This run uses the IHP SG13G2 PDK with a modified .lib file. The gates' delay, capacitance and power values were changed, so the results differ from those of the original IHP SG13G2. The other PDK files (.lef, .gds, wire RC) are unchanged.

$ cat src/rtl/result_bram_to_stream.sv
// ============================================================================
//  Module   : result_bram_to_stream
//  Purpose  : Reads 16-bit results packed 16 per 256-bit BRAM line and streams
//             them out with valid/ready. Optional statistics counters are
//             enabled by defining RESULT_BRAM_TO_STREAM_STATS_EN.
//  Revision : 1.0 - initial release
// ============================================================================
`default_nettype none

module result_bram_to_stream (
  input  logic          i_clk,
  input  logic          i_reset_n,
  input  logic          i_clear,
  input  logic [12:0]   i_wr_ptr,
  output logic [12:0]   o_rd_ptr,
  output logic          o_bram_rd_en,
  output logic [8:0]    o_bram_rd_addr,
  input  logic [255:0]  i_bram_rd_data,
  output logic [15:0]   o_result_data,
  output logic          o_result_valid,
  input  logic          i_result_ready,
  output logic [13:0]   o_used_entries,
  output logic          o_empty
`ifdef RESULT_BRAM_TO_STREAM_STATS_EN
  ,
  output logic [31:0]   o_pop_count,
  output logic [15:0]   o_refetch_count
`endif
);

  localparam logic [4:0] FULL_LINE = 5'd16;

  typedef enum logic [1:0] {
    ST_IDLE  = 2'd0,
    ST_FETCH = 2'd1,
    ST_WAIT  = 2'd2,
    ST_OUT   = 2'd3
  } state_t;

  state_t        state_q, state_d;
  logic [12:0]   rd_ptr_q, rd_ptr_d;
  logic [255:0]  line_buf_q, line_buf_d;
  logic [4:0]    lane_lim_q, lane_lim_d;

  logic [12:0]   used;
  logic [12:0]   rd_ptr_inc;
  logic          pop;
  logic          limit_refetch;

  assign used           = i_wr_ptr - rd_ptr_q;
  assign o_used_entries = {1'b0, used};
  assign o_empty        = (used == 13'd0);
  assign o_rd_ptr       = rd_ptr_q;
  assign o_bram_rd_en   = (state_q == ST_FETCH);
  assign o_bram_rd_addr = rd_ptr_q[12:4];
  assign o_result_valid = (state_q == ST_OUT);
  assign o_result_data  = line_buf_q[{rd_ptr_q[3:0], 4'b0000} +: 16];
  assign pop            = o_result_valid && i_result_ready;
  assign rd_ptr_inc     = rd_ptr_q + 13'd1;

  always_comb begin
    state_d       = state_q;
    rd_ptr_d      = rd_ptr_q;
    line_buf_d    = line_buf_q;
    lane_lim_d    = lane_lim_q;
    limit_refetch = 1'b0;
    if (i_clear) begin
      // Clear overrides everything, including a pop in this same cycle.
      rd_ptr_d = i_wr_ptr;
      state_d  = ST_IDLE;
    end else begin
      unique case (state_q)
        ST_IDLE: begin
          if (!o_empty) state_d = ST_FETCH;
        end
        ST_FETCH: begin
          // A line shared with the producer is only trusted up to its write lane.
          lane_lim_d = (i_wr_ptr[12:4] == rd_ptr_q[12:4]) ? {1'b0, i_wr_ptr[3:0]} : FULL_LINE;
          state_d    = ST_WAIT;
        end
        ST_WAIT: begin
          line_buf_d = i_bram_rd_data;
          state_d    = ST_OUT;
        end
        ST_OUT: begin
          if (pop) begin
            rd_ptr_d = rd_ptr_inc;
            if (rd_ptr_inc == i_wr_ptr) begin
              state_d = ST_IDLE;
            end else if (rd_ptr_inc[3:0] == 4'd0) begin
              state_d = ST_FETCH;
            end else if ({1'b0, rd_ptr_inc[3:0]} >= lane_lim_q) begin
              state_d       = ST_FETCH;
              limit_refetch = 1'b1;
            end
          end
        end
        default: state_d = ST_IDLE;
      endcase
    end
  end

  always_ff @(posedge i_clk or negedge i_reset_n) begin
    if (!i_reset_n) begin
      state_q    <= ST_IDLE;
      rd_ptr_q   <= 13'd0;
      line_buf_q <= 256'd0;
      lane_lim_q <= 5'd0;
    end else begin
      state_q    <= state_d;
      rd_ptr_q   <= rd_ptr_d;
      line_buf_q <= line_buf_d;
      lane_lim_q <= lane_lim_d;
    end
  end

`ifdef RESULT_BRAM_TO_STREAM_STATS_EN
  logic [31:0] pop_count_q, pop_count_d;
  logic [15:0] refetch_count_q, refetch_count_d;

  always_comb begin
    pop_count_d     = pop_count_q;
    refetch_count_d = refetch_count_q;
    if (i_clear) begin
      pop_count_d = 32'd0;
    end else if (pop && (pop_count_q != 32'hFFFF_FFFF)) begin
      pop_count_d = pop_count_q + 32'd1;
    end
    if (limit_refetch && (refetch_count_q != 16'hFFFF)) begin
      refetch_count_d = refetch_count_q + 16'd1;
    end
  end

  always_ff @(posedge i_clk or negedge i_reset_n) begin
    if (!i_reset_n) begin
      pop_count_q     <= 32'd0;
      refetch_count_q <= 16'd0;
    end else begin
      pop_count_q     <= pop_count_d;
      refetch_count_q <= refetch_count_d;
    end
  end

  assign o_pop_count     = pop_count_q;
  assign o_refetch_count = refetch_count_q;
`endif

endmodule

`default_nettype wire

$ cat config.mk
export PLATFORM = ihp-sg13g2
export DESIGN_NAME = result_bram_to_stream
export DESIGN_NICKNAME = d
export VERILOG_FILES = /design/src/rtl/result_bram_to_stream.sv
export SDC_FILE = /design/constraint.sdc
export NUM_CORES = 1
export LEC_CHECK = 0
export ABC_CLOCK_PERIOD_IN_PS = 6630
export BUFFER_PORTS_ARGS = -buffer_cell sg13g2_buf_2
export CORE_UTILIZATION = 23
export CTS_CLUSTER_DIAMETER = 120
export CTS_CLUSTER_SIZE = 8
export DETAILED_ROUTE_END_ITERATION = 10
export LIB_FILES = /design/modified/sg13g2_stdcell_typ_1p20V_25C.lib
export SLEW_MARGIN = 20
export SYNTH_ARGS = -nofsm -noshare
export SYNTH_HDL_FRONTEND = slang
export SYNTH_SLANG_ARGS = --single-unit
$ cat constraint.sdc
create_clock -name i_clk -period 6.63 [get_ports i_clk]
set_clock_uncertainty 0.15 [all_clocks]
set_input_delay 0.663 -clock i_clk [delete_from_list [all_inputs] [get_ports i_clk]]
set_output_delay 0.663 -clock i_clk [all_outputs]
set_load 0.01 [all_outputs]
$ cat ihp-sg13g2_excerpts/config.mk
# Some lines of ihp-sg13g2/config.mk
# The design's config.mk overrides what is set with ?=.
export DONT_USE_CELLS += \
sg13g2_lgcp_1 \
sg13g2_sighold \
sg13g2_slgcp_1 \
sg13g2_dfrbp_2
export CORE_MARGIN ?= 17.5
export PLACE_DENSITY ?= 0.65
export MIN_ROUTING_LAYER    ?= Metal2
export MAX_ROUTING_LAYER    ?= Metal5
$ cat ihp-sg13g2_excerpts/tech.lef
# Some lines of ihp-sg13g2/lef/sg13g2_tech.lef
LAYER Metal2
  TYPE ROUTING ;
  DIRECTION VERTICAL ;
  PITCH 0.48 ;
  WIDTH 0.20 ;
END Metal2
LAYER Metal3
  TYPE ROUTING ;
  DIRECTION HORIZONTAL ;
  PITCH 0.42 ;
  WIDTH 0.20 ;
END Metal3
LAYER Metal4
  TYPE ROUTING ;
  DIRECTION VERTICAL ;
  PITCH 0.48 ;
  WIDTH 0.20 ;
END Metal4
LAYER Metal5
  TYPE ROUTING ;
  DIRECTION HORIZONTAL ;
  PITCH 0.42 ;
  WIDTH 0.20 ;
END Metal5
# Some lines of ihp-sg13g2/lef/sg13g2_stdcell.lef
SITE CoreSite
  CLASS CORE ;
  SIZE 0.48 BY 3.78 ;
END CoreSite
$ cat ihp-sg13g2_excerpts/setRC.tcl
# Some lines of ihp-sg13g2/setRC.tcl
# Resistance in kohm and capacitance in pF, per um of wire. Final timing uses extracted values instead.
set_layer_rc -layer Metal2 -resistance 2.53519E-03 -capacitance 1.69121E-04
set_layer_rc -layer Metal3 -resistance 1.54329E-03 -capacitance 1.82832E-04
set_layer_rc -layer Metal4 -resistance 6.31424E-04 -capacitance 1.66454E-04
set_layer_rc -layer Metal5 -resistance 6.84051E-04 -capacitance 8.57431E-05
set_wire_rc -signal -resistance 2.07259E-03 -capacitance 1.73072E-04
set_wire_rc -clock -resistance 2.48603E-03 -capacitance 1.44812E-04
$ cat ihp-sg13g2_excerpts/modified/cells.lib
/* modified .lib (not the original values) */
/* An excerpt, not the whole library; the values are the modified ones that the flow read. Cells:
   for some kinds of gate, the type with the most instances after synthesis (run 1). It also covers
   part of the worst setup path after synthesis (run 1). Delay tables are given for some arcs of
   that path, cut to the rows and columns near its slews and loads. Of an arc's conditions, only
   those that set its delay on the path are kept. The other tables are samples, cut to their first
   index points. Everything else is left out. */
/* /design/modified/sg13g2_stdcell_typ_1p20V_25C.lib (modified) */
library (sg13g2_stdcell_typ_1p20V_25C) {
  delay_model : table_lookup;
  capacitive_load_unit (1,pf);
  leakage_power_unit : "1pW";
  time_unit : "1ns";
  voltage_unit : "1V";
  nom_voltage : 1.2;
  power_lut_template (POWER_7x7ds1) {
    variable_1 : input_transition_time;
    variable_2 : total_output_net_capacitance;
  }
  lu_table_template (TIMING_DELAY_7x7ds1) {
    variable_1 : input_net_transition;
    variable_2 : total_output_net_capacitance;
  }
  power_lut_template (passive_POWER_7x1ds1) {
    variable_1 : input_transition_time;
  }
  cell (sg13g2_a21o_1) {
    area : 12.7008;
    pin (X) {
      direction : "output";
      function : "((A1*A2)+B1)";
      max_capacitance : 0.3;
      timing () {
        related_pin : "A1";
        timing_sense : positive_unate;
        timing_type : combinational;
        when : "!B1";
        cell_fall (TIMING_DELAY_7x7ds1) {
          index_1 ("0.0966, 0.174");
          index_2 ("0.001, 0.0234");
          values ( \
            "0.177994, 0.271896", \
            "0.207324, 0.303798" \
          );
        }
      }
    }
    pin (A1) {
      direction : "input";
      capacitance : 0.00285346;
    }
    pin (A2) {
      direction : "input";
      capacitance : 0.00294771;
    }
    pin (B1) {
      direction : "input";
      capacitance : 0.00276321;
    }
  }
  cell (sg13g2_a21oi_1) {
    area : 9.072;
    cell_leakage_power : 147.675;
    pin (Y) {
      direction : "output";
      function : "!((A1*A2)+B1)";
      max_capacitance : 0.3;
    }
    pin (A1) {
      direction : "input";
      capacitance : 0.00316462;
    }
    pin (A2) {
      direction : "input";
      capacitance : 0.00320196;
    }
    pin (B1) {
      direction : "input";
      capacitance : 0.0030222;
    }
  }
  cell (sg13g2_a21oi_2) {
    area : 14.5152;
    pin (Y) {
      direction : "output";
      function : "!((A1*A2)+B1)";
      max_capacitance : 0.6;
      timing () {
        related_pin : "B1";
        timing_sense : negative_unate;
        timing_type : combinational;
        when : "(A1 * !A2)";
        cell_rise (TIMING_DELAY_7x7ds1) {
          index_1 ("0.0186, 0.0966, 0.174");
          index_2 ("0.001, 0.0468, 0.078");
          values ( \
            "0.0586908, 0.258709, 0.390889", \
            "0.0964393, 0.310154, 0.442673", \
            "0.118507, 0.359649, 0.493709" \
          );
        }
      }
    }
    pin (A1) {
      direction : "input";
      capacitance : 0.00610369;
    }
    pin (A2) {
      direction : "input";
      capacitance : 0.00638429;
    }
    pin (B1) {
      direction : "input";
      capacitance : 0.00592212;
    }
  }
  cell (sg13g2_and2_1) {
    area : 9.072;
    cell_leakage_power : 129.353;
    pin (X) {
      direction : "output";
      function : "(A*B)";
      max_capacitance : 0.3;
      timing () {
        related_pin : "A";
        timing_sense : positive_unate;
        timing_type : combinational;
        cell_fall (TIMING_DELAY_7x7ds1) {
          index_1 ("0.174, 0.3294");
          index_2 ("0.001, 0.0234");
          values ( \
            "0.134132, 0.205418", \
            "0.1696, 0.245313" \
          );
        }
      }
    }
    pin (A) {
      direction : "input";
      capacitance : 0.00371214;
    }
    pin (B) {
      direction : "input";
      capacitance : 0.00370274;
    }
  }
  cell (sg13g2_buf_1) {
    area : 7.2576;
    cell_leakage_power : 87.1504;
    pin (X) {
      direction : "output";
      function : "A";
      max_capacitance : 0.3;
      internal_power () {
        related_pin : "A";
        rise_power (POWER_7x7ds1) {
          index_1 ("0.0186, 0.0966");
          index_2 ("0.001, 0.0234");
          values ( \
            "0.00782876, 0.00839046", \
            "0.00745698, 0.00791738" \
          );
        }
      }
    }
    pin (A) {
      direction : "input";
      capacitance : 0.00282924;
    }
  }
  cell (sg13g2_buf_4) {
    area : 14.5152;
    pin (X) {
      direction : "output";
      function : "A";
      max_capacitance : 1.2;
      timing () {
        related_pin : "A";
        timing_sense : positive_unate;
        timing_type : combinational;
        cell_fall (TIMING_DELAY_7x7ds1) {
          index_1 ("0.0186, 0.0966, 0.174");
          index_2 ("0.001, 0.0936");
          values ( \
            "0.0724357, 0.146909", \
            "0.11582, 0.191464", \
            "0.144449, 0.222512" \
          );
        }
      }
    }
    pin (A) {
      direction : "input";
      capacitance : 0.00462769;
    }
  }
  cell (sg13g2_dfrbpq_1) {
    area : 48.9888;
    cell_leakage_power : 546.252;
    pin (Q) {
      direction : "output";
      function : "IQ";
      max_capacitance : 0.3;
      timing () {
        related_pin : "CLK";
        timing_sense : non_unate;
        timing_type : rising_edge;
        cell_rise (TIMING_DELAY_7x7ds1) {
          index_1 ("0.0186, 0.0966, 0.174");
          index_2 ("0.001, 0.0234");
          values ( \
            "0.226652, 0.321256", \
            "0.28113, 0.376568", \
            "0.31835, 0.413612" \
          );
        }
      }
    }
    pin (CLK) {
      direction : "input";
      capacitance : 0.00329592;
      internal_power () {
        rise_power (passive_POWER_7x1ds1) {
          index_1 ("0.0186, 0.0966");
          values ( \
            "0.0112677, 0.0108737" \
          );
        }
      }
    }
    pin (D) {
      direction : "input";
      capacitance : 0.00168935;
    }
    pin (RESET_B) {
      direction : "input";
      capacitance : 0.00605313;
    }
    ff (IQ,IQN) {
      clear : "RESET_B'";
      clocked_on : "CLK";
      next_state : "D";
    }
  }
  cell (sg13g2_inv_1) {
    area : 5.4432;
    cell_leakage_power : 90.0946;
    pin (Y) {
      direction : "output";
      function : "!(A)";
      max_capacitance : 0.3;
      timing () {
        related_pin : "A";
        timing_sense : negative_unate;
        timing_type : combinational;
        cell_rise (TIMING_DELAY_7x7ds1) {
          index_1 ("0.0186, 0.0966, 0.174");
          index_2 ("0.001, 0.0234, 0.039");
          values ( \
            "0.0213873, 0.0882928, 0.133262", \
            "0.0414267, 0.132474, 0.179236", \
            "0.0514377, 0.167471, 0.219686" \
          );
        }
      }
    }
    pin (A) {
      direction : "input";
      capacitance : 0.00344094;
    }
  }
  cell (sg13g2_mux2_1) {
    area : 18.144;
    cell_leakage_power : 394.142;
    pin (X) {
      direction : "output";
      function : "(!S*A0)+(S*A1)";
      max_capacitance : 0.3;
      timing () {
        related_pin : "A0";
        timing_sense : positive_unate;
        timing_type : combinational;
        cell_rise (TIMING_DELAY_7x7ds1) {
          index_1 ("0.0186, 0.0966");
          index_2 ("0.001, 0.0234");
          values ( \
            "0.074652, 0.141382", \
            "0.108209, 0.175254" \
          );
        }
      }
      internal_power () {
        related_pin : "S";
        rise_power (POWER_7x7ds1) {
          index_1 ("0.0186, 0.0966, 0.174");
          index_2 ("0.001, 0.0234");
          values ( \
            "0.00953061, 0.00993024", \
            "0.0094347, 0.00981407", \
            "0.00940194, 0.00970697" \
          );
        }
      }
    }
    pin (A0) {
      direction : "input";
      capacitance : 0.00300299;
    }
    pin (A1) {
      direction : "input";
      capacitance : 0.00311538;
    }
    pin (S) {
      direction : "input";
      capacitance : 0.00545433;
    }
  }
  cell (sg13g2_nand2_1) {
    area : 7.2576;
    cell_leakage_power : 97.4947;
    pin (Y) {
      direction : "output";
      function : "!(A*B)";
      max_capacitance : 0.3;
    }
    pin (A) {
      direction : "input";
      capacitance : 0.00360741;
    }
    pin (B) {
      direction : "input";
      capacitance : 0.00372265;
    }
  }
  cell (sg13g2_nand4_1) {
    area : 10.8864;
    pin (Y) {
      direction : "output";
      function : "!(A*B*C*D)";
      max_capacitance : 0.3;
      timing () {
        related_pin : "C";
        timing_sense : negative_unate;
        timing_type : combinational;
        cell_fall (TIMING_DELAY_7x7ds1) {
          index_1 ("0.0966, 0.174");
          index_2 ("0.001, 0.0234");
          values ( \
            "0.147824, 0.404814", \
            "0.173096, 0.44157" \
          );
        }
      }
    }
    pin (A) {
      direction : "input";
      capacitance : 0.00358879;
    }
    pin (B) {
      direction : "input";
      capacitance : 0.00376292;
    }
    pin (C) {
      direction : "input";
      capacitance : 0.00378634;
    }
    pin (D) {
      direction : "input";
      capacitance : 0.00374917;
    }
  }
  cell (sg13g2_nor2_1) {
    area : 7.2576;
    cell_leakage_power : 109.459;
    pin (Y) {
      direction : "output";
      function : "!(A+B)";
      max_capacitance : 0.3;
    }
    pin (A) {
      direction : "input";
      capacitance : 0.00392248;
    }
    pin (B) {
      direction : "input";
      capacitance : 0.00376559;
    }
  }
  cell (sg13g2_nor4_2) {
    area : 21.7728;
    pin (Y) {
      direction : "output";
      function : "!(A+B+C+D)";
      max_capacitance : 0.6;
      timing () {
        related_pin : "B";
        timing_sense : negative_unate;
        timing_type : combinational;
        cell_rise (TIMING_DELAY_7x7ds1) {
          index_1 ("0.0186, 0.0966");
          index_2 ("0.001, 0.0468");
          values ( \
            "0.0946978, 0.339276", \
            "0.117277, 0.363038" \
          );
        }
      }
    }
    pin (A) {
      direction : "input";
      capacitance : 0.00742896;
    }
    pin (B) {
      direction : "input";
      capacitance : 0.00737514;
    }
    pin (C) {
      direction : "input";
      capacitance : 0.00731696;
    }
    pin (D) {
      direction : "input";
      capacitance : 0.00713882;
    }
  }
  cell (sg13g2_o21ai_1) {
    area : 9.072;
    cell_leakage_power : 173.497;
    pin (Y) {
      direction : "output";
      function : "!((A1+A2)*B1)";
      max_capacitance : 0.3;
      timing () {
        related_pin : "A1";
        timing_sense : negative_unate;
        timing_type : combinational;
        cell_rise (TIMING_DELAY_7x7ds1) {
          index_1 ("0.0186, 0.0966, 0.174");
          index_2 ("0.001, 0.0234");
          values ( \
            "0.0828835, 0.277297", \
            "0.118232, 0.31748", \
            "0.141216, 0.351869" \
          );
        }
      }
    }
    pin (A1) {
      direction : "input";
      capacitance : 0.00384357;
    }
    pin (A2) {
      direction : "input";
      capacitance : 0.00380828;
    }
    pin (B1) {
      direction : "input";
      capacitance : 0.00365898;
    }
  }
  cell (sg13g2_or2_1) {
    area : 9.072;
    cell_leakage_power : 194.173;
    pin (X) {
      direction : "output";
      function : "(A+B)";
      max_capacitance : 0.3;
      timing () {
        related_pin : "A";
        timing_sense : positive_unate;
        timing_type : combinational;
        cell_rise (TIMING_DELAY_7x7ds1) {
          index_1 ("0.0186, 0.0966");
          index_2 ("0.001, 0.0234, 0.039");
          values ( \
            "0.0698947, 0.151703, 0.20556", \
            "0.115978, 0.198435, 0.252357" \
          );
        }
      }
    }
    pin (A) {
      direction : "input";
      capacitance : 0.00323406;
    }
    pin (B) {
      direction : "input";
      capacitance : 0.00300923;
    }
  }
  cell (sg13g2_tielo) {
    area : 7.2576;
    cell_leakage_power : 89.6644;
    pin (L_LO) {
      direction : "output";
      function : "0";
    }
  }
  cell (sg13g2_xnor2_1) {
    area : 14.5152;
    cell_leakage_power : 241.511;
    pin (Y) {
      direction : "output";
      function : "!(A^B)";
      max_capacitance : 0.3;
      timing () {
        related_pin : "A";
        timing_sense : non_unate;
        timing_type : combinational;
        cell_rise (TIMING_DELAY_7x7ds1) {
          index_1 ("0.0186, 0.0966, 0.174");
          index_2 ("0.001, 0.0234, 0.039");
          values ( \
            "0.0658193, 0.225562, 0.33438", \
            "0.0991447, 0.264485, 0.373744", \
            "0.119847, 0.298104, 0.408306" \
          );
        }
      }
    }
    pin (A) {
      direction : "input";
      capacitance : 0.00702724;
    }
    pin (B) {
      direction : "input";
      capacitance : 0.00636039;
    }
  }
}
(results with the modified .lib)
; ---- Yosys cells after proc, flatten, opt, wreduce, memory -nomap -nowiden
; Cells that the tools add are included.
; W data, S select, Z words.
[op_classes]
n_addsub = 2
magnitude_cmp = 1
eq_ne = 8
n_shift = 1
muxes = 11
bitwise_logic = 1
n_reduce_logical = 10
[ops]
columns = op, count
row1 = $shiftx A256 B9 Y16, 1
row2 = $mux W13, 3
row3 = $add A13 B1 Y13 const B, 1
row4 = $eq A13 B13 Y1, 1
row5 = $logic_not A13 Y1, 1
row6 = $sub A13 B13 Y13, 1
row7 = $mux W2, 6
row8 = $eq A9 B9 Y1, 1
row9 = $pmux W2 S4, 1
row10 = $reduce_and A2 Y1, 3
row11 = $ge A4 B5 Y1, 1
row12 = $mux W5, 1
row13 = $ne A5 B2 Y1 const B, 1
row14 = $eq A2 B2 Y1 const B, 2
row15 = $logic_not A4 Y1, 1
row16 = $reduce_bool A2 Y1, 2
row17 = $ne A3 B2 Y1 const B, 1
row18 = $ne A3 B3 Y1 const B, 1
row19 = $reduce_and A3 Y1, 1
row20 = $eq A2 B1 Y1 const B, 1
row21 = $logic_not A2 Y1, 1
row22 = $logic_and A1 B1 Y1, 1
row23 = $not A1 Y1, 1
[totals]
reg_bits = 276
input_bits = 273
output_inout_bits = 55
wordCells = 38

; ---- Depth between registers and ports, before layout
; Gate-level depths: netlist (run 1).
[depth]
depth_word = 8
mapped_depth = 12
depth_no_buf = 9

; ---- Worst setup path after synthesis (run 1)
; No wires, ideal clock.
[synth_path]
path_type = input-to-output
from = input port i_wr_ptr[0]
to = output port o_empty
arrival_time_ns = 2.578
required_time_ns = 5.817
path_slack_ns = 3.239
path_stages = 9
n_path_buf = 1
cell_sequence = nand2b_2 -> a21o_1 -> buf_4 -> a221oi_1 -> nand3_1 -> and2_1 -> nor4_2 -> nand4_1 -> a21oi_2
[synth_via]
elab_chain_cells = 2
[synth_rtl]
columns = item, line_no
row1 = start: declaration, 14  ; input logic [12:0] i_wr_ptr,
row2 = $sub A13 B13 Y13, 50  ; assign used = i_wr_ptr - rd_ptr_q;
row3 = $logic_not A13 Y1, 52  ; assign o_empty = (used == 13'd0);
row4 = end: declaration, 23  ; output logic o_empty
; Every way passes these cells.

; ---- Worst setup path after layout (run 1)
[layout_path]
from = register rd_ptr_q[0], in the netlist o_rd_ptr[0]
to = output port o_result_data[6]
[layout_via]
elab_chain_cells = 1
[layout_rtl]
columns = item, line_no
row1 = start: declaration, 41  ; logic [12:0] rd_ptr_q, rd_ptr_d;
row2 = start signal: assignment, 111  ; rd_ptr_q <= rd_ptr_d;
row3 = $shiftx A256 B9 Y16, 57  ; assign o_result_data = line_buf_q[{rd_ptr_q[3:0], 4'b0000} +: 16];
row4 = end: declaration, 19  ; output logic [15:0] o_result_data,
; Every way passes these cells.

; ---- Use of the excerpt's cells after synthesis (run 1)
[synth_cell_usage]
columns = cell, count, area_um2
row1 = dfrbpq_1, 276, 13520.9
row2 = mux2_1, 257, 4663.0
row3 = buf_1, 71, 515.3
row4 = nand2_1, 43, 312.1
row5 = o21ai_1, 34, 308.4
row6 = nor2_1, 27, 196.0
row7 = xnor2_1, 26, 377.4
row8 = inv_1, 21, 114.3
row9 = a21oi_1, 20, 181.4
row10 = nand4_1, 12, 130.6
row11 = and2_1, 10, 90.7
row12 = a21o_1, 6, 76.2
row13 = or2_1, 4, 36.3
row14 = buf_4, 2, 29.0
row15 = nor4_2, 1, 21.8
row16 = a21oi_2, 1, 14.5
row17 = tielo, 1, 7.3
row18 = other types (17), 175, 4080.4
row19 = total, 987, 24675.6

; ---- Worst setup path after synthesis (run 1), arc by arc
; No wires, ideal clock.
[synth_launch]
path_type = input-to-output
input_arrival_ns = 0.6630
[synth_path_arcs]
columns = cell, arc, edge_in_out, in_slew_ns, load_pF, arc_delay_ns
row1 = nand2b_2, A_N -> Y, fall -> fall, 0.0000, 0.0192, 0.1643
row2 = a21o_1, A1 -> X, fall -> fall, 0.1014, 0.0044, 0.1942
row3 = buf_4, A -> X, fall -> fall, 0.0470, 0.0164, 0.1006
row4 = a221oi_1, B2 -> Y, fall -> rise, 0.0331, 0.0154, 0.3517
row5 = nand3_1, B -> Y, rise -> fall, 0.3769, 0.0185, 0.3929
row6 = and2_1, A -> X, fall -> fall, 0.3025, 0.0074, 0.1849
row7 = nor4_2, B -> Y, fall -> rise, 0.0513, 0.0074, 0.1386
row8 = nand4_1, C -> Y, rise -> fall, 0.1162, 0.0058, 0.2096
row9 = a21oi_2, B1 -> Y, fall -> rise, 0.1630, 0.0132, 0.1786
[synth_capture]
arrival_time_ns = 2.5784
required_time_ns = 5.8170
path_slack_ns = 3.2386

(results with the modified .lib)
==> results.py, run 1 <==
metrics = {
    "run_status": {
        "status": "completed",
    },
    "timing": {
        "drv_fanout": 0,
        "relSlewSlack_pct": 77.3,
        "tightest_slew_ns": 0.570,
        "fin_crit_ns": 4.58,
        "rsz0062_at_grt": "false",
        "setup_viol": 0,
        "drv_slew": 0,
        "final_hold_viol_count": 0,
        "timing.setup.tns_ns": 0,
        "fmax_ghz": 0.219,
        "finalCritPeriodShare_pct": 69.0,
    },
    "worst_setup_path": {
        "cp_max_fo": 8,
        "path_buf_inv": 7,
        "ff2ff_path_depth": 10,
        "crit_chain": "buf_1, buf_1, buf_1, buf_1, buf_1, buf_1, mux4_1, mux4_1, buf_2",
        "cpMaxStageDelayCell": "buf_1",
        "worst-r2r-setup-slack_ns": 3.43,
        "critPathMaxStageDelay_ns": 0.47,
        "cp.depth": 9,
        "crit_arrival_ns": 3.76,
        "worstSetupPathType": "flop to primary output",
        "timing.rr.start": "o_rd_ptr[2]$_DFFE_PN0P_",
        "cp-start-kind": "flop",
        "crit_path_end_kind": "primary output",
        "path_common_cell": "buf_1",
        "crit_family": "buffers and inverters",
        "rr_endpoint": "state_q[0]$_DFFE_PN0P_",
        "cp_data_required_time_ns": 5.82,
    },
    "detailed_routing": {
        "dr_wl_metal3_um": 32700,
        "antenna_left": 0,
        "drt-total-wl_um": 64500,
        "route.metal4.wl_um": 697,
        "routedLengthmetal2_um": 31100,
        "wl_per_cell_um": 45.5,
        "firstDrtPassIters": 4,
        "drc": 0,
        "vias": 9265,
        "drtIter0Drc": 484,
        "vias_per_cell": 6.54,
    },
    "grt": {
        "antenna_found_initial": 0,
        "gr-usage-all-layers_pct": 6.28,
        "grt_pass1_vias": 10400,
        "grt_pass1_wl_um": 90200,
        "overflow": 0,
        "grt_max_degree": 9,
    },
    "clock_tree": {
        "clk_pin_slew_worst_paths_ns": 0.03,
        "cts_resized": 0,
        "clock-root-buffer": "buf_16",
        "insertion_delay_ns": 0.35,
        "cts.sinks": 276,
        "cts.htree.levels": 3,
        "cts-buffers-inserted": 46,
        "cts_tree": "built",
        "holdBufCountCts": 0,
        "post-cts-setup-buffer-count": 0,
        "clockBufferDepth": 3,
    },
    "floorplanning": {
        "fp.dieArea_um2": 131000,
        "start_util_pct": 23.2,
        "rows": 86,
        "taps": 0,
        "die_w_um": 363,
        "core-area_um2": 106000,
        "num_io_pins": 328,
        "die_h_um": 363,
    },
    "logic_synthesis": {
        "synthTopCellsByArea": "dfrbpq_1 (55%), mux2_1 (19%), mux4_1 (12%)",
        "yosys_most_used_dff": "dfrbpq_1",
        "synth_top_area_cell": "dfrbpq_1",
        "synth.cell_area_um2": 24700,
        "syn_inst": 987,
        "synth_seq_cells": 276,
        "yosys.area.top_type_share_pct": 54.8,
        "ys_warn_count": 1,
        "syn-num-nets": 1260,
        "ys_seq_area_share_pct": 54.8,
        "syn_area_per_cell_um2": 25.0,
        "synth.distinct_cells": 34,
    },
    "final_layout": {
        "fin_nets": 1682,
        "layout-drive-gt1-share_pct": 27.1,
        "fillers": 6849,
        "area_delta_synth_final_pct": 22.7,
        "layout.cells.non_filler": 1417,
    },
    "power_and_ir_drop": {
        "peakVddDrop_v": 0.00216,
        "pwr_density_cell_nw_per_um2": 207,
        "power.static_leakage_nw": 7540,
    },
    "place": {
        "placed_cells": 1361,
        "gp_congestion": 0.599,
        "dp_hpwl_um": 53700,
        "port_buffers": 326,
    },
    "min_path": {
        "holdPathStages": 1,
        "hp-start": "line_buf_q[111]$_DFFE_PN0P_",
        "hold_path_class": "flop to flop",
        "holdPathEnd": "line_buf_q[111]$_DFFE_PN0P_",
    },
    "run": {
        "drv_cap": 0,
    },
}
-- synthesized netlist by cell type (3+ instances only) --
| cell | count |
|---|---|
| a21o_1 | 6 |
| nand3b_1 | 3 |
| a21oi_1 | 20 |
| xor2_1 | 8 |
| and2_1 | 10 |
| nand3_1 | 12 |
| nand2_1 | 43 |
| inv_1 | 21 |
| nand4_1 | 12 |
| a22oi_1 | 6 |
| or2_1 | 4 |
| nor2_1 | 27 |
| buf_2 | 4 |
| mux4_1 | 80 |
| or3_1 | 3 |
| o21ai_1 | 34 |
| a221oi_1 | 7 |
| mux2_1 | 257 |
| and3_1 | 3 |
| nor3_1 | 11 |
| dfrbpq_1 | 276 |
| nand2b_1 | 18 |
| nor2b_1 | 10 |
| xnor2_1 | 26 |
| nor4_1 | 5 |
| buf_1 | 71 |
-- cell type report --
class / instances / area, µm² / share of cell area (%)
inverter: 21 / 114 / 0.378
tie: 1 / 7.26 / 0.0240
clock inverter: 4 / 38.1 / 0.126
timing repair buffer: 452 / 3880 / 12.8
sequential: 276 / 13500 / 44.7
multi-input combinational: 611 / 10400 / 34.5
clock buffer: 50 / 2270 / 7.49
antenna: 2 / 10.9 / 0.0360
-- metal layers --
layer,part of all wire [%],vias up,global-route usage [%]
Metal4,1.1,2,0
Metal3,51,102,11.6
Metal2,48,4387,13.6
Metal1,-,4774,-
Metal5,0.0078,-,0
-- flip-flops by register name, summed over array words and instances (netlist names) --
name,flops
state_q,2
lane_lim_q,5
o_rd_ptr,13
line_buf_q,256
-- through the flow --
stage	utilization, %	total power [mW]	hold slack [ns]	setup WS [ns]	instance area, µm²
3_5_place_dp	26.3	4.16	0.255	2.28	28000
2_1_floorplan	-	3.70	0.241	3.24	24700
6_report	28.5	6.25	0.264	2.05	30300
4_1_cts	28.5	6.29	0.268	1.87	30300
5_1_grt	28.5	6.45	0.275	1.69	30300
3_3_place_gp	26.3	4.14	0.252	2.36	28000
-- cell families (layout without fill, tap and decap cells) --
family | count (synthesis) | after routing | synth area share (%)
mux | 337 | 337 | 31.3
other cells | 1 | 3 | 0.0294
simple gates | 166 | 166 | 5.99
buf+inv | 99 | 527 | 2.91
flops | 276 | 276 | 54.8
xor+xnor | 34 | 34 | 2.00
compound gates | 74 | 74 | 3.03
-- layout by cell type (no fill, tap or decap), types with 4 or more instances in the layout --
cell      synthesis  final
inv_1            21     22
xor2_1            8      8
mux2_1          257    257
o21ai_1          34     34
buf_1            71    125
a221oi_1          7      7
or2_1             4      4
xnor2_1          26     26
nor4_1            5      5
a21o_1            6      6
nand4_1          12     12
nor3_1           11     11
nand2b_1         18     18
a21oi_1          20     20
and2_1           10     10
buf_16            0     50
dfrbpq_1        276    276
nor2b_1          10     10
nand3_1          12     12
nor2_1           27     27
mux4_1           80     80
a22oi_1           6      6
nand2_1          43     43
buf_2             4    326
-- worst max-delay path by stage --
stage                                        from               end
after floorplan                       i_wr_ptr[0]           o_empty
after global placement    o_rd_ptr[0]$_DFFE_PN0P_  o_result_data[6]
after CTS                 o_rd_ptr[0]$_DFFE_PN0P_  o_result_data[6]
after global routing      o_rd_ptr[0]$_DFFE_PN0P_  o_result_data[6]
after detailed placement  o_rd_ptr[0]$_DFFE_PN0P_  o_result_data[6]
final                     o_rd_ptr[0]$_DFFE_PN0P_  o_result_data[6]
-- power by group --
part	switching [mW]	total (mW)	internal [mW]
combinational	0.418	1.02	0.601
clock	0.626	2.14	1.51
sequential	0.176	3.09	2.92
total	1.22	6.25	5.02
Note: power is estimated with default switching activity, not from simulation.
==> inputs of run 2 (changes only) <==
Settings changed: ABC_CLOCK_PERIOD_IN_PS 6630 to 4220.
Clock period 6.63 ns to 4.22 ns, I/O delays scaled along.
(results with the modified .lib)
==> run 2 against run 1 <==
Worst hold slack got worse by 0.13 ns. Count of clock-buffer cells in the layout increased by 1. Combinational power increased by 57%. Design area increased by 0.34%. Sequential cell count unchanged. Cell count increased by 0.64%. Largest cell class unchanged. Wire length decreased by 0.25%. Critical endpoint is now o_empty. First-iteration DRC count decreased by 18%. Total power increased by 58%.
==> results.py, run 2 (synthesized netlist as in run 1, its figures left out) <==
metrics = {
    "floorplanning": {
        "fp.dieArea_um2": 131000,
        "start_util_pct": 23.2,
        "die_w_um": 363,
        "num_io_pins": 328,
        "die_h_um": 363,
        "rows": 86,
        "taps": 0,
        "core-area_um2": 106000,
    },
    "place": {
        "port_buffers": 326,
        "dp_hpwl_um": 53500,
        "placed_cells": 1368,
        "pre_cts_slack_ns": 0.653,
        "place_area_um2": 28000,
        "gp_congestion": 0.601,
    },
    "detailed_routing": {
        "vias": 9241,
        "wl_per_cell_um": 45.1,
        "drt-total-wl_um": 64300,
        "antenna_left": 0,
        "firstDrtPassIters": 4,
        "dr_wl_metal3_um": 32600,
        "route.metal4.wl_um": 409,
        "routedLengthmetal2_um": 31200,
        "vias_per_cell": 6.48,
        "topRoutingLayerUsed": "Metal5",
        "drc": 0,
        "drtIter0Drc": 397,
    },
    "clock_tree": {
        "cts_tree": "built",
        "insertion_delay_ns": 0.35,
        "cts.htree.levels": 3,
        "holdBufCountCts": 0,
        "cts.sinks": 276,
        "cts-buffers-inserted": 46,
        "clock-root-buffer": "buf_16",
        "clk_pin_slew_worst_paths_ns": 0.03,
        "cts_resized": 0,
        "clockBufferDepth": 3,
        "post-cts-setup-buffer-count": 0,
    },
    "grt": {
        "overflow": 0,
        "grt_pass1_vias": 10500,
        "grt_max_degree": 9,
        "gr-usage-all-layers_pct": 6.26,
        "antenna_found_initial": 0,
        "grt_pass1_wl_um": 90300,
    },
    "final_layout": {
        "largest_reg_flops": 256,
        "finalInstanceArea_um2": 30400,
        "regMostFlops": "line_buf_q",
        "mostFrequentLayoutCell": "buf_2",
        "utilization_pct": 28.6,
        "layout.cells.non_filler": 1426,
        "mostFrequentLayoutCells": "buf_2 (332), dfrbpq_1 (276), mux2_1 (257)",
        "fin_nets": 1689,
        "layout-drive-gt1-share_pct": 27.2,
        "area_delta_synth_final_pct": 23.1,
    },
    "timing": {
        "final_hold_viol_count": 0,
        "relSlewSlack_pct": 68.9,
        "fin_crit_ns": 3.82,
        "timing.setup.tns_ns": 0,
        "drv_slew": 0,
        "finalCritPeriodShare_pct": 90.6,
        "fmax_ghz": 0.262,
        "setup_viol": 0,
        "tightest_slew_ns": 0.781,
        "rsz0062_at_grt": "false",
        "drv_fanout": 0,
        "fin_ws_ns": 0.396,
        "whs_ns": 0.135,
    },
    "worst_setup_path": {
        "critPathMaxStageDelay_ns": 0.51,
        "path_buf_inv": 1,
        "cp-start-kind": "flop",
        "crit_chain": "nand2b_1, a21o_1, a221oi_1, nand3_1, and2_1, nor4_2, nand4_1, a21oi_2, buf_2",
        "crit_family": "simple AND/OR/NAND/NOR gates",
        "worstSetupPathType": "flop to primary output",
        "cp_max_fo": 8,
        "cpMaxStageDelayCell": "a221oi_1",
        "crit_arrival_ns": 3.25,
        "crit_path_end_kind": "primary output",
        "cp_data_required_time_ns": 3.65,
    },
    "power_and_ir_drop": {
        "pwr_density_cell_nw_per_um2": 325,
        "power_mw": 9.87,
        "peakVddDrop_v": 0.00371,
        "power.static_leakage_nw": 7530,
    },
    "run_status": {
        "status": "completed",
    },
    "run": {
        "drv_cap": 0,
    },
    "min_path": {
        "hold_path_class": "input port to flop",
    },
}
[run 2: cell type report]
class | instances | area [µm²]
antenna | 2 | 10.9
clock buffer | 51 | 2310
clock inverter | 5 | 32.7
fill | 6844 | 75900
inverter | 21 | 114
multi-input combinational | 611 | 10400
sequential | 276 | 13500
tie | 1 | 7.26
timing repair buffer | 459 | 3940
[run 2: path summary, 6_finish.rpt]
kind                                            start                           to  slack [ns]  cells after the start
min                               i_bram_rd_data[185]  line_buf_q[185]$_DFFE_PN0P_        0.14                      2
min in group asynchronous                   i_reset_n   line_buf_q[48]$_DFFE_PN0P_        0.27                      1
min reg2reg                line_buf_q[30]$_DFFE_PN0P_   line_buf_q[30]$_DFFE_PN0P_        0.26                      1
max                           o_rd_ptr[1]$_DFFE_PN0P_                      o_empty        0.40                      9
max reg2reg                   o_rd_ptr[1]$_DFFE_PN0P_       state_q[0]$_DFFE_PN0P_        0.95                      9
max in group asynchronous                   i_reset_n  line_buf_q[143]$_DFFE_PN0P_        2.46                      5
[run 2: worst register-to-register path, stage delays in order (launching register included)]
cell	delay (ns)
dfrbpq_1	0.43
nand2b_1	0.21
a21o_1	0.31
a221oi_1	0.51
nand3_1	0.50
and2_1	0.20
nor4_2	0.16
nand4_1	0.23
a21oi_2	0.19
a221oi_1	0.17
[run 2: metal layers]
metal / vias to the layer above / GRT usage [%]
Metal1: 4794 / -
Metal2: 4353 / 13.7
Metal3: 88 / 11.4
Metal4: 6 / 0.00321
Metal5: - / 0
[run 2: power breakdown]
| group | internal [mW] | total [mW] | switching (mW) |
|---|---|---|---|
| registers | 4.58 | 4.87 | 0.285 |
| logic | 0.946 | 1.60 | 0.652 |
| clock network | 2.41 | 3.41 | 0.991 |
| total | 7.94 | 9.87 | 1.93 |
